`src/rtl/dt_arbiter_pkg.sv`:
```
// Shared definitions for the dt packet arbiter: default widths, header tag,
// FSM state encoding and the packet-to-byte count helper.
package dt_arbiter_pkg;

    localparam int unsigned DEF_DATA_PACKET_WIDTH = 51;
    localparam int unsigned DEF_UART_DATA_WIDTH   = 8;
    localparam logic [3:0]  DEF_HDR_TAG           = 4'hA;

    typedef enum logic [2:0] {
        StIdle,
        StPop,
        StLoad,
        StHdr,
        StSend
    } arb_state_e;

    function automatic int unsigned calc_nbytes(input int unsigned dpw, input int unsigned udw);
        return (dpw + udw - 1) / udw;
    endfunction

endpackage

```
`src/rtl/dt_rr_arbiter.sv`:
```
// Combinational round-robin picker: first asserted request at or above ptr_i,
// wrapping past N_SRC-1 back to 0.
module dt_rr_arbiter #(
    parameter int unsigned N_SRC = 4
) (
    input  logic [N_SRC-1:0]         req_i,
    input  logic [$clog2(N_SRC)-1:0] ptr_i,
    output logic [$clog2(N_SRC)-1:0] gnt_idx_o,
    output logic                     gnt_vld_o
);

    localparam int unsigned IdxW = $clog2(N_SRC);

    logic [2*N_SRC-1:0] req_rot;
    logic [IdxW-1:0]    offset;
    logic [IdxW:0]      sum;

    always_comb begin
        req_rot = {req_i, req_i} >> ptr_i;
        offset  = '0;
        // Scan downwards so the lowest rotated position wins.
        for (int i = N_SRC - 1; i >= 0; i--) begin
            if (req_rot[i]) begin
                offset = IdxW'(i);
            end
        end
        sum = {1'b0, ptr_i} + {1'b0, offset};
        if (sum >= (IdxW + 1)'(N_SRC)) begin
            sum = sum - (IdxW + 1)'(N_SRC);
        end
        gnt_idx_o = sum[IdxW-1:0];
        gnt_vld_o = |req_i;
    end

endmodule

```
`src/rtl/dt_arbiter.sv`:
```
// Round-robin arbiter that pops one packet from a non-empty dt FIFO and
// serialises it as a header byte plus MSB-first packet bytes to the UART.
module dt_arbiter
    import dt_arbiter_pkg::*;
#(
    parameter int unsigned N_SRC             = 4,
    parameter int unsigned DATA_PACKET_WIDTH = DEF_DATA_PACKET_WIDTH,
    parameter int unsigned UART_DATA_WIDTH   = DEF_UART_DATA_WIDTH,
    parameter logic [3:0]  HDR_TAG           = DEF_HDR_TAG
) (
    input  logic                                 clk,
    input  logic                                 rst,
    input  logic                                 en,
    input  logic [N_SRC-1:0]                     f_empty,
    input  logic [N_SRC*DATA_PACKET_WIDTH-1:0]   data_packet,
    output logic [N_SRC-1:0]                     rd_en,
    output logic [UART_DATA_WIDTH-1:0]           data_byte,
    output logic                                 we,
    input  logic                                 tx_ready,
    output logic                                 busy,
    output logic [$clog2(N_SRC)-1:0]             grant_id
);

    localparam int unsigned IdxW   = $clog2(N_SRC);
    localparam int unsigned NBYTES = calc_nbytes(DATA_PACKET_WIDTH, UART_DATA_WIDTH);
    localparam int unsigned ShW    = NBYTES * UART_DATA_WIDTH;
    localparam int unsigned CntW   = $clog2(NBYTES + 1);

    arb_state_e             state_q, state_d;
    logic [IdxW-1:0]        grant_q, grant_d;
    logic [IdxW-1:0]        rr_ptr_q, rr_ptr_d;
    logic                   busy_q, busy_d;
    logic [CntW-1:0]        cnt_q, cnt_d;
    logic [ShW-1:0]         shreg_q, shreg_d;

    logic [IdxW-1:0]              pick_idx;
    logic                         pick_vld;
    logic [DATA_PACKET_WIDTH-1:0] pkt_sel;

    dt_rr_arbiter #(
        .N_SRC (N_SRC)
    ) u_rr (
        .req_i     (~f_empty),
        .ptr_i     (rr_ptr_q),
        .gnt_idx_o (pick_idx),
        .gnt_vld_o (pick_vld)
    );

    always_comb begin
        pkt_sel = '0;
        for (int i = 0; i < N_SRC; i++) begin
            if (grant_q == IdxW'(i)) begin
                pkt_sel = data_packet[i*DATA_PACKET_WIDTH +: DATA_PACKET_WIDTH];
            end
        end
    end

    always_comb begin
        state_d   = state_q;
        grant_d   = grant_q;
        rr_ptr_d  = rr_ptr_q;
        busy_d    = busy_q;
        cnt_d     = cnt_q;
        shreg_d   = shreg_q;
        rd_en     = '0;
        we        = 1'b0;
        data_byte = '0;

        unique case (state_q)
            StIdle: begin
                if (en && pick_vld) begin
                    grant_d = pick_idx;
                    busy_d  = 1'b1;
                    state_d = StPop;
                end
            end
            StPop: begin
                rd_en   = N_SRC'(1) << grant_q;
                state_d = StLoad;
            end
            StLoad: begin
                // FIFO data is valid the cycle after the pop strobe.
                shreg_d                        = '0;
                shreg_d[DATA_PACKET_WIDTH-1:0] = pkt_sel;
                state_d                        = StHdr;
            end
            StHdr: begin
                we        = 1'b1;
                data_byte = UART_DATA_WIDTH'({HDR_TAG, 4'(grant_q)});
                if (tx_ready) begin
                    cnt_d   = '0;
                    state_d = StSend;
                end
            end
            StSend: begin
                we        = 1'b1;
                data_byte = shreg_q[ShW-1 -: UART_DATA_WIDTH];
                if (tx_ready) begin
                    shreg_d = shreg_q << UART_DATA_WIDTH;
                    if (cnt_q == CntW'(NBYTES - 1)) begin
                        busy_d   = 1'b0;
                        state_d  = StIdle;
                        rr_ptr_d = (grant_q == IdxW'(N_SRC - 1)) ? '0 : grant_q + 1'b1;
                    end else begin
                        cnt_d = cnt_q + 1'b1;
                    end
                end
            end
            default: state_d = StIdle;
        endcase
    end

    always_ff @(posedge clk or posedge rst) begin
        if (rst) begin
            state_q  <= StIdle;
            grant_q  <= '0;
            rr_ptr_q <= '0;
            busy_q   <= 1'b0;
            cnt_q    <= '0;
            shreg_q  <= '0;
        end else begin
            state_q  <= state_d;
            grant_q  <= grant_d;
            rr_ptr_q <= rr_ptr_d;
            busy_q   <= busy_d;
            cnt_q    <= cnt_d;
            shreg_q  <= shreg_d;
        end
    end

    assign busy     = busy_q;
    assign grant_id = grant_q;

endmodule

```
`config.mk`:
```
export PLATFORM = ihp-sg13g2
export DESIGN_NAME = dt_arbiter
export DESIGN_NICKNAME = d
export VERILOG_FILES = /design/src/rtl/dt_arbiter_pkg.sv /design/src/rtl/dt_rr_arbiter.sv /design/src/rtl/dt_arbiter.sv
export SDC_FILE = /design/constraint.sdc
export NUM_CORES = 1
export LEC_CHECK = 0
export BUFFER_PORTS_ARGS = -buffer_cell sg13g2_buf_2
export CORE_UTILIZATION = 51
export CTS_BUF_LIST = sg13g2_buf_4
export DETAILED_ROUTE_END_ITERATION = 12
export PLACE_DENSITY_LB_ADDON = 0.25
export SYNTH_ARGS = -nofsm -noshare
export SYNTH_HDL_FRONTEND = slang
export SYNTH_SLANG_ARGS = --single-unit
```
`constraint.sdc`:
```
create_clock -name clk -period 2.1 [get_ports clk]
set_input_delay 0.315 -clock clk [delete_from_list [all_inputs] [get_ports clk]]
set_output_delay 0.315 -clock clk [all_outputs]
set_load 0.01 [all_outputs]
```
Yosys cells after proc, flatten, opt, wreduce, memory -nomap -nowiden --
Index checks and enable logic that the tools add are counted.
Cells by class: shift-type cells 2, $lt $le $gt $ge 1, $mul 0, add/sub/neg operators 4, reduce and logical (&&, ||, !) cells 14, divide/modulo/power cells 0, bitwise gates (word level) 1, equal/unequal tests 13, mux-type cells 28
Operators with widths (number):
- $mux 51 | 4
- $pmux 56 s2 | 1
- $mux 56 | 1
- $mux 3 | 7
- $pmux 8 s2 | 1
- $pmux 3 s5 | 1
- $mux 2 | 6
- $reduce_and 4->1 | 3
- $ne 2x2->1 const B | 5
- $shr 8x2->4 | 1
- $eq 3x2->1 const B | 2
- $eq 3x3->1 const B | 2
- $pmux 3 s2 | 1
- $reduce_bool 2->1 | 3
- $eq 2x2->1 const B | 2
- $mux 1 | 4
- $mux 4 | 1
- $not 4->4 | 1
- $reduce_and 2->1 | 2
- $reduce_or 4->1 | 1
- $shl 1x2->4 const A | 1
- $add 2x2->3 | 1
- $add 3x1->3 const B | 1
- $eq 3x1->1 const B | 1
- 10 further kinds | 10
Word-level totals: memory bits (read-only) 0, memories 0, bits in writable memories 0, register bits after elaboration 67, latch bits 0, input bits 212

Longest topological paths before layout --
Gate-level depths: netlist of run 1.
word-level depth 9, mapped depth 8, mapped depth without buffers 4

Hierarchy --
From an unflattened synthesis of run 1, not the netlist that was laid out.
Second synthesis, totals: cell total of the unflattened synthesis 449, area total of the unflattened synthesis 8396.8 µm²
Modules (own cells, without submodules):
- dt_arbiter | cells each 430, area each 8209.9 µm², sequential area each 3282.2 µm², times used 1
- dt_rr_arbiter | cells each 19, area each 186.8 µm², sequential area each 0.0 µm², times used 1

Least setup slack after synthesis of run 1 --
No wires, ideal clock.
path type register to output, start point register state_q[1], end point output data_byte[1], arrival 0.749 ns, cell stages (with the launch flop) 8, path slack 1.036 ns, path through dfrbpq_1 -> buf_8 -> nor2_2 -> and2_1 -> buf_8 -> buf_2 -> a22oi_1 -> inv_1
Between the ends: cells in the longest elaborated chain, start to end 2
RTL lines:
- from (decl) | RTL line dt_arbiter.sv:29 | arb_state_e state_q, state_d;
- from (signal assigned) | RTL line dt_arbiter.sv:115 | state_q <= StIdle;
- from (signal assigned) | RTL line dt_arbiter.sv:122 | state_q <= state_d;
- $eq 3x3->1 or $eq 3x2->1 (tied branches) | RTL line dt_arbiter.sv:69 | unique case (state_q)
- $pmux 8 s2 * | RTL line dt_arbiter.sv:69
- to (decl) | RTL line dt_arbiter.sv:17 | output logic [UART_DATA_WIDTH-1:0] data_byte,
Mark *: on every way between the ends. The rest lies on a longest branch, timed or not.

Final worst setup path of run 1 --
start point register state_q[1], end point output data_byte[0]
The elaborated chain is that of the path after synthesis.

==> results of run 1 <==
## layout make-up
| type | count | area, µm² | share of cell area |
|---|---|---|---|
| multi-input cells | 271 | 4119 | 0.3873 |
| inverters | 62 | 337.5 | 0.03174 |
| flip-flops and latches | 67 | 3282 | 0.3087 |
| clock buffers | 17 | 246.8 | 0.02320 |
| clock inverters | 13 | 70.76 | 0.006654 |
| repair buffers | 295 | 2578 | 0.2424 |
## cells in the final DEF (no fill, tap or decap)
master | synthesis | routed
o21ai_1 | 3 | 3
nand3_1 | 4 | 4
a21oi_2 | 10 | 10
a21o_1 | 9 | 9
nand2b_1 | 4 | 4
nor2_2 | 1 | 1
and3_1 | 1 | 1
and3_2 | 1 | 1
or2_1 | 2 | 2
xnor2_1 | 1 | 1
nor4_2 | 1 | 1
nand3b_1 | 4 | 4
and4_1 | 2 | 2
and2_1 | 10 | 10
nand2_1 | 46 | 46
mux4_1 | 51 | 51
a22oi_1 | 55 | 55
buf_2 | 16 | 237
mux2_1 | 2 | 2
inv_1 | 62 | 75
nor2b_2 | 1 | 1
a21oi_1 | 39 | 39
buf_1 | 5 | 57
nor3_1 | 7 | 7
nand4_1 | 2 | 2
buf_4 | 16 | 18
a221oi_1 | 3 | 3
nor2b_1 | 2 | 2
dfrbpq_1 | 67 | 67
nor2_1 | 10 | 10
## sequential cells by signal, summed over array words and instances, names as in the netlist
name      count
shreg_q      56
cnt_q         3
state_q       3
grant_id      2
rr_ptr_q      2
busy          1
## worst max-delay path: stages (launching register included)
cell and delay [ns]:
dfrbpq_1 0.24, nor2_2 0.11, and2_1 0.15, buf_1 0.20, a22oi_1 0.11, inv_1 0.05
buf_2 0.10
## cell usage after synthesis (all sizes together)
library cell and count:
and3 2, mux2 2, nand3b 4, inv 62, a22oi 55, nand3 4
nor3 7, a21o 9, nor2b 3, xnor2 1, mux4 51, and2 10
a21oi 49, o21ai 3, buf 44, nor4 1, or2 2, nor2 11
nand2b 4, and4 2, nand2 46, nand4 2, a221oi 3, dfrbpq 67
## report_power, final
part	internal, µW	total, µW	switching, µW
Combinational	1580	2910	1330
Clock	313	626	313
Sequential	2520	2770	249
## per-stage QoR
stage | power, µW | hold WS (ns)
final | 6297 | 0.2714
after detailed placement | 5673 | 0.2902
after global routing | 6678 | 0.2434
after CTS | 6299 | 0.2556
after floorplan | 5149 | 0.2748
after global placement | 5581 | 0.2851
## logic make-up after synthesis
kind of cell    after synthesis  share of synthesized area
flops                        67                     0.3947
compound gates              119                     0.1540
buf+inv                     106                     0.1102
mux                          53                     0.2381
xor+xnor                      1                   0.001746
simple gates                 98                     0.1012
## metal layers
layer	share of wire	global-route usage	vias up
Metal3	0.41	0.1564	90
Metal5	0	0	-
Metal1	-	-	2275
Metal4	0.021	0.001388	0
Metal2	0.57	0.2873	1995
## worst min path at each step
stage / endpoint / start / cells after the start
2_1_floorplan: shreg_q[24] / shreg_q[24] / 2
3_3_place_gp: shreg_q[37] / shreg_q[37] / 2
3_5_place_dp: shreg_q[41] / shreg_q[41] / 2
4_1_cts: grant_id[1] / f_empty[1] / 3
5_1_grt: grant_id[1] / f_empty[1] / 3
6_report: grant_id[1] / f_empty[1] / 3
==> results.cfg, run 1 <==
[timing]
layout_setup_ws_ns = 0.5380
hold_viol_final = 0
fin_crit_sh = 0.7438
fmax_ghz = 0.6402
drv_fanout = 1
relSlewSlack = 0.8759
rsz0062_at_grt = no
worst_pin_slew_ns = 0.3111
tns_ns = 0
fin_worst_skew_ns = 0.005390
period_minus_slack_ns = 1.562
setup_viol = 0
finalMaxSlewViolations = 0

[yosys]
synth_seq_cells = 67
synth.distinct_cells = 31
synth.avg_cell_area_um2 = 18.73
synthCells = 444
synth_warnings = 1
synth_nets = 656
synth_area_leader_cell = dfrbpq_1
synthTopCellsByArea = dfrbpq_1 (39%), mux4_1 (23%), a22oi_1 (7.2%), a21oi_1 (4.3%), inv_1 (4.1%)
ys_seq_area_frac = 0.3947
synth_top_area_share = 0.3947
syn_area_um2 = 8317

[power_and_ir_drop]
cellPowerDensity_nw_per_um2 = 592.2
leakage_uw = 0.3971
vdd_drop_max_mv = 7.022

[floorplanning]
io_pins = 228
core-area_um2 = 15870
nWellTaps = 0
die_w_um = 162.7
start_util = 0.5242
fp.dieArea_um2 = 26470
num_rows = 33
fp.dieH_um = 162.7

[critical_path]
endpoint_kind = primary output
cp-start-kind = flip-flop
worstReg2RegStart = state_q[1]
critPathArrivalTime_ns = 1.25
worstRegToRegCells = 7
required_ns = 1.78
crit_type = flip-flop to primary output
path_max_fanout = 8
endpoint = data_byte[0]
cp-startpoint = state_q[1]
r2r_setup_slack_ns = 0.71
reg2reg_to = shreg_q[50]

[placement]
dpl_cell_area_um2 = 10320
place_congestion = 0.6089
io_buffers = 227
place_worst_setup_slack_ns = 0.6760
hpwlAfterDp_um = 17780
numPlacedInstances = 695

[clock_network]
cts_resized = 0
cts_buffers = 17
cts_num_sinks = 67
clk_latency_ns = 0.28
cts_buffer_depth = 2
cts_root_buf = buf_4
ctsHoldBuffers = 0
htreeDepth = 4
clkTransAtPathRegs_ns = 0.04
cts_tree = built
post_cts.repair.setup_buffers = 0

[routing]
metal2Wirelength_um = 12030
ant_nets = 0
drcViolationCount = 0
route.metal3.wl_um = 8601
viasPerCell = 6.014
firstDrtPassIters = 5
wl_per_cell_um = 29.08
vias = 4360
drt_iter0_markers = 310
route.metal4.wl_um = 452
wirelength_um = 21080

[global_routing]
grt_overflow = 0
grt_usage = 0.1075
grt_max_degree = 17
grt_pass1_wl_um = 31890
grt_pass1_vias = 4562
antenna_found_initial = 0

[min_path]
hold_class = input port to flip-flop

[outcome]
violations = max-fanout violations
status = finished with violations

[finish]
stdcell_count = 725
n_fill_cell = 782
syn_to_final_growth_pct = 27.86
nets = 926
antenna-diode-count = 0
final_util = 0.6702
design_area_um2 = 10630
final_layout_size_suffix_gt1_frac = 0.3710

[run]
drv_cap = 0
(Power assumes the default switching activity.)
==> run 2: changes to the inputs <==
- clock period: 2.1 -> 1.5 ns (I/O delays scaled with it)
==> results.cfg, run 2 (synthesis results as in run 1) <==
[timing]
drv_fanout = 1
fmax_ghz = 0.7216
fin_worst_skew_ns = 0.005234
hold_viol_final = 0
worst_pin_slew_ns = 0.3865
whs_ns = 0.1631
fin_crit_sh = 0.9238
period_minus_slack_ns = 1.386
relSlewSlack = 0.8459
finalMaxSlewViolations = 0
rsz0062_at_grt = no
tns_ns = 0
setup_viol = 0

[placement]
place_congestion = 0.6128
hpwlAfterDp_um = 18380
numPlacedInstances = 720
dpl_cell_area_um2 = 10640
io_buffers = 227

[global_routing]
grt_pass1_wl_um = 31730
antenna_found_initial = 0
grt_pass1_vias = 4587
grt_overflow = 0
grt_max_degree = 17
grt_usage = 0.1070

[finish]
design_area_um2 = 10980
final_cell_mix = buf_2 (235), inv_1 (74), buf_1 (73)
largest_reg_flops = 56
final_layout_size_suffix_gt1_frac = 0.3760
reg_top3 = shreg_q (56), cnt_q (3), state_q (3)
antenna-diode-count = 0
largest_register = shreg_q
n_fill_cell = 748
nets = 951
syn_to_final_growth_pct = 32.02
stdcell_count = 750
layout_commonest_cell = buf_2

[power_and_ir_drop]
vdd_drop_max_mv = 9.473
cellPowerDensity_nw_per_um2 = 826.5
p_total_uw = 9075
leakage_uw = 0.3860

[floorplanning]
num_rows = 33
io_pins = 228
core-area_um2 = 15870
die_w_um = 162.7
start_util = 0.5242
nWellTaps = 0
fp.dieH_um = 162.7
fp.dieArea_um2 = 26470

[run]
drv_cap = 0

[routing]
ant_nets = 0
firstDrtPassIters = 4
route.metal3.wl_um = 8458
drcViolationCount = 0
vias = 4422
wirelength_um = 21320
drt_iter0_markers = 276
viasPerCell = 5.896
metal2Wirelength_um = 12040
wl_per_cell_um = 28.43
route.metal4.wl_um = 816

[clock_network]
cts_buffer_depth = 2
htreeDepth = 4
cts_root_buf = buf_4
clkTransAtPathRegs_ns = 0.04
cts_buffers = 17
cts_num_sinks = 67
post_cts.repair.setup_buffers = 0
clk_latency_ns = 0.28
cts_tree = built

[critical_path]
path_max_fanout = 8
cp-start-kind = flip-flop
crit_type = flip-flop to primary output
endpoint_kind = primary output
max_stage_delay_ns = 0.27
required_ns = 1.27
crit_path_cell_trace = buf_8 > buf_8 > buf_1 > buf_1 > buf_2
critPathSlowestCell = dfrbpq_1
critPathArrivalTime_ns = 1.16

[min_path]
hold_class = input port to flip-flop

[outcome]
violations = max-fanout violations
status = finished with violations
## run 2: per-stage QoR
stage	worst slack, ns	utilization
2_1_floorplan	0.4866	-
3_3_place_gp	0.3058	0.6684
3_5_place_dp	0.1107	0.6707
4_1_cts	0.01477	0.6909
5_1_grt	0.004030	0.6921
6_report	0.1142	0.6921
## run 2: repair_timing
| item | 4_1_cts | 5_1_grt |
|---|---|---|
| endpoints found under the setup margin | 3 | 8 |
| resized for setup | 2 | 6 |
| pin swaps | 0 | 1 |
| cloned | 0 | 0 |
| hold buffers | 0 | 0 |
## run 2: routing by layer
| metal | global-route usage | vias to the layer above | part of all wire |
|---|---|---|---|
| Metal5 | 0 | - | 0.00042 |
| Metal4 | 0 | 2 | 0.038 |
| Metal3 | 0.1546 | 127 | 0.40 |
| Metal2 | 0.2890 | 1966 | 0.56 |
| Metal1 | - | 2327 | - |
## run 2: report_power, final
| part | internal [µW] | switching (µW) |
|---|---|---|
| clock network | 438 | 427 |
| logic | 2410 | 1940 |
| registers | 3530 | 332 |
| total | 6370 | 2700 |
## run 2: worst max-delay path: cells and delay by family, from the launching register on
kind,cells,cell delay [ns]
buf+inv,5,0.60
flops,1,0.27
## run 2: path summary, 6_finish.rpt
path | from | end | slack [ns] | depth (start not counted)
worst min-delay path | f_empty[1] | grant_id[1] | 0.16 | 3
worst min register to register | shreg_q[35] | shreg_q[35] | 0.30 | 2
min in group asynchronous | rst | shreg_q[15] | 0.22 | 2
max in group asynchronous | rst | shreg_q[44] | 0.85 | 4
worst max register to register | grant_id[1] | shreg_q[1] | 0.12 | 6
worst max-delay path | grant_id[1] | grant_id[1] | 0.11 | 5
## run 2: cell type report
type	count	area, µm²	area share
Clock inverter	13	70.76	0.006444
Timing Repair Buffer	320	2918	0.2657
Multi-Input combinational cell	271	4121	0.3752
Clock buffer	17	246.8	0.02247
Inverter	62	339.3	0.03090
Sequential cell	67	3286	0.2992
==> run 3: changes to the inputs <==
- PLACE_DENSITY: default -> 0.84
- PLACE_DENSITY_LB_ADDON: 0.25 -> default
==> results.cfg, run 3 (synthesis results as in run 1) <==
[clock_network]
clk_latency_ns = 0.29
cts_buffer_depth = 2
cts_num_sinks = 67
clkTransAtPathRegs_ns = 0.04
cts_tree = built
cts_buffers = 17
cts_root_buf = buf_4
htreeDepth = 4

[floorplanning]
fp.dieH_um = 162.7
core-area_um2 = 15870
nWellTaps = 0
fp.dieArea_um2 = 26470
start_util = 0.5242
die_w_um = 162.7
num_rows = 33
io_pins = 228

[routing]
viasPerCell = 6.076
ant_nets = 0
wl_per_cell_um = 29.74
drt_iter0_markers = 315
firstDrtPassIters = 5
drcViolationCount = 0
wirelength_um = 21800
vias = 4454

[critical_path]
required_ns = 1.27
r2r_setup_slack_ns = 0.28
cpMostUsedCell = buf_2
worstRegToRegCells = 7
reg2reg_to = shreg_q[54]
path_max_fanout = 8
crit_path_cell_trace = nor2_2 > nand2_1 > buf_2 > nor2_1 > buf_2
worstReg2RegStart = state_q[1]
critPathArrivalTime_ns = 1.16
crit_type = flip-flop to primary output
max_stage_delay_ns = 0.23
critPathSlowestCell = dfrbpq_1
cp-start-kind = flip-flop
endpoint_kind = primary output

[timing]
fin_worst_skew_ns = 0.004833
tns_ns = 0
drv_fanout = 1
worst_pin_slew_ns = 0.3030
finalMaxSlewViolations = 0
setup_viol = 0
hold_viol_final = 0
period_minus_slack_ns = 1.380
relSlewSlack = 0.8792
fmax_ghz = 0.7245
rsz0062_at_grt = yes
fin_crit_sh = 0.9202

[finish]
final_util = 0.6794
syn_to_final_growth_pct = 29.60
nets = 934
multi_input_area_um2 = 4121
layout_commonest_cell = buf_2
seqCellArea_um2 = 3284
largest_reg_flops = 56
final_cell_mix = buf_2 (238), inv_1 (74), dfrbpq_1 (66)
final_layout_size_suffix_gt1_frac = 0.3806
n_fill_cell = 744
largest_register = shreg_q
reg_top3 = shreg_q (56), cnt_q (3), state_q (3)
antenna-diode-count = 0

[min_path]
hold_path_depth = 3
hold_class = input port to flip-flop
hold_end = grant_id[1]
worstHoldStart = f_empty[1]

[power_and_ir_drop]
p_total_uw = 8980
cellPowerDensity_nw_per_um2 = 833.1
leakage_uw = 0.3991
vdd_drop_max_mv = 9.999

[outcome]
status = finished with violations
violations = max-fanout violations

[placement]
hpwlAfterDp_um = 18690
place_congestion = 0.6418
io_buffers = 227

[global_routing]
grt_pass1_wl_um = 32780
grt_usage = 0.1106
grt_pass1_vias = 4681
grt_overflow = 0
grt_max_degree = 17
antenna_found_initial = 0

[run]
drv_cap = 0
## run 3: worst max path at each step
stage / start / cells past startpoint / to / slack [ns]
after CTS: state_q[1] / 5 / data_byte[5] / 0.03
after global routing: state_q[2] / 5 / rd_en[2] / -0.01
final: state_q[0] / 5 / data_byte[2] / 0.12
after detailed placement: state_q[1] / 7 / shreg_q[54] / 0.26
after global placement: grant_id[1] / 5 / shreg_q[34] / 0.34
after floorplan: rst / 1 / busy / 0.49
## run 3: routing by layer
layer   GRT usage  vias to the layer above  wire, µm
Metal1          -                     2294         -
Metal2     0.2999                     2001     12090
Metal3     0.1580                      157      8778
Metal4   0.001041                        2       917
Metal5          0                        -         5
## run 3: layout make-up
| class | count | area share |
|---|---|---|
| multi-input cells | 271 | 0.3823 |
| flip-flops and latches | 67 | 0.3047 |
| repair buffers | 303 | 0.2521 |
| inverters | 62 | 0.03148 |
| clock buffers | 17 | 0.02289 |
| clock inverters | 13 | 0.006565 |
## run 3: repair_timing
action | CTS | global route
hold buffers | 0 | 0
setup endpoints to repair | 0 | 8
setup buffers | 0 | 0
resized for setup | 0 | 3
## run 3: worst max-delay path, delay by kind of cell (launching register included)
kind / cells / cell delay [ns]
flops: 1 / 0.23
buf+inv: 2 / 0.27
simple gates: 3 / 0.37
## run 3: power by group
group,switching [µW],total (µW),internal [µW]
Combinational,1890,4220,2330
Clock,443,881,438
Sequential,352,3880,3520
Total,2690,8980,6290
## run 3: metrics by stage
step                hold slack, ns  cell area [µm²]  worst slack, ns  cells
detailed placement          0.2915            10460           0.2608    703
CTS                         0.1266            10770          0.02843    733
finish                      0.1335            10780           0.1197    733
global route                0.1244            10780         -0.01212    733
global placement            0.2847            10460           0.3405    703
floorplan                   0.2748             8319           0.4866    444
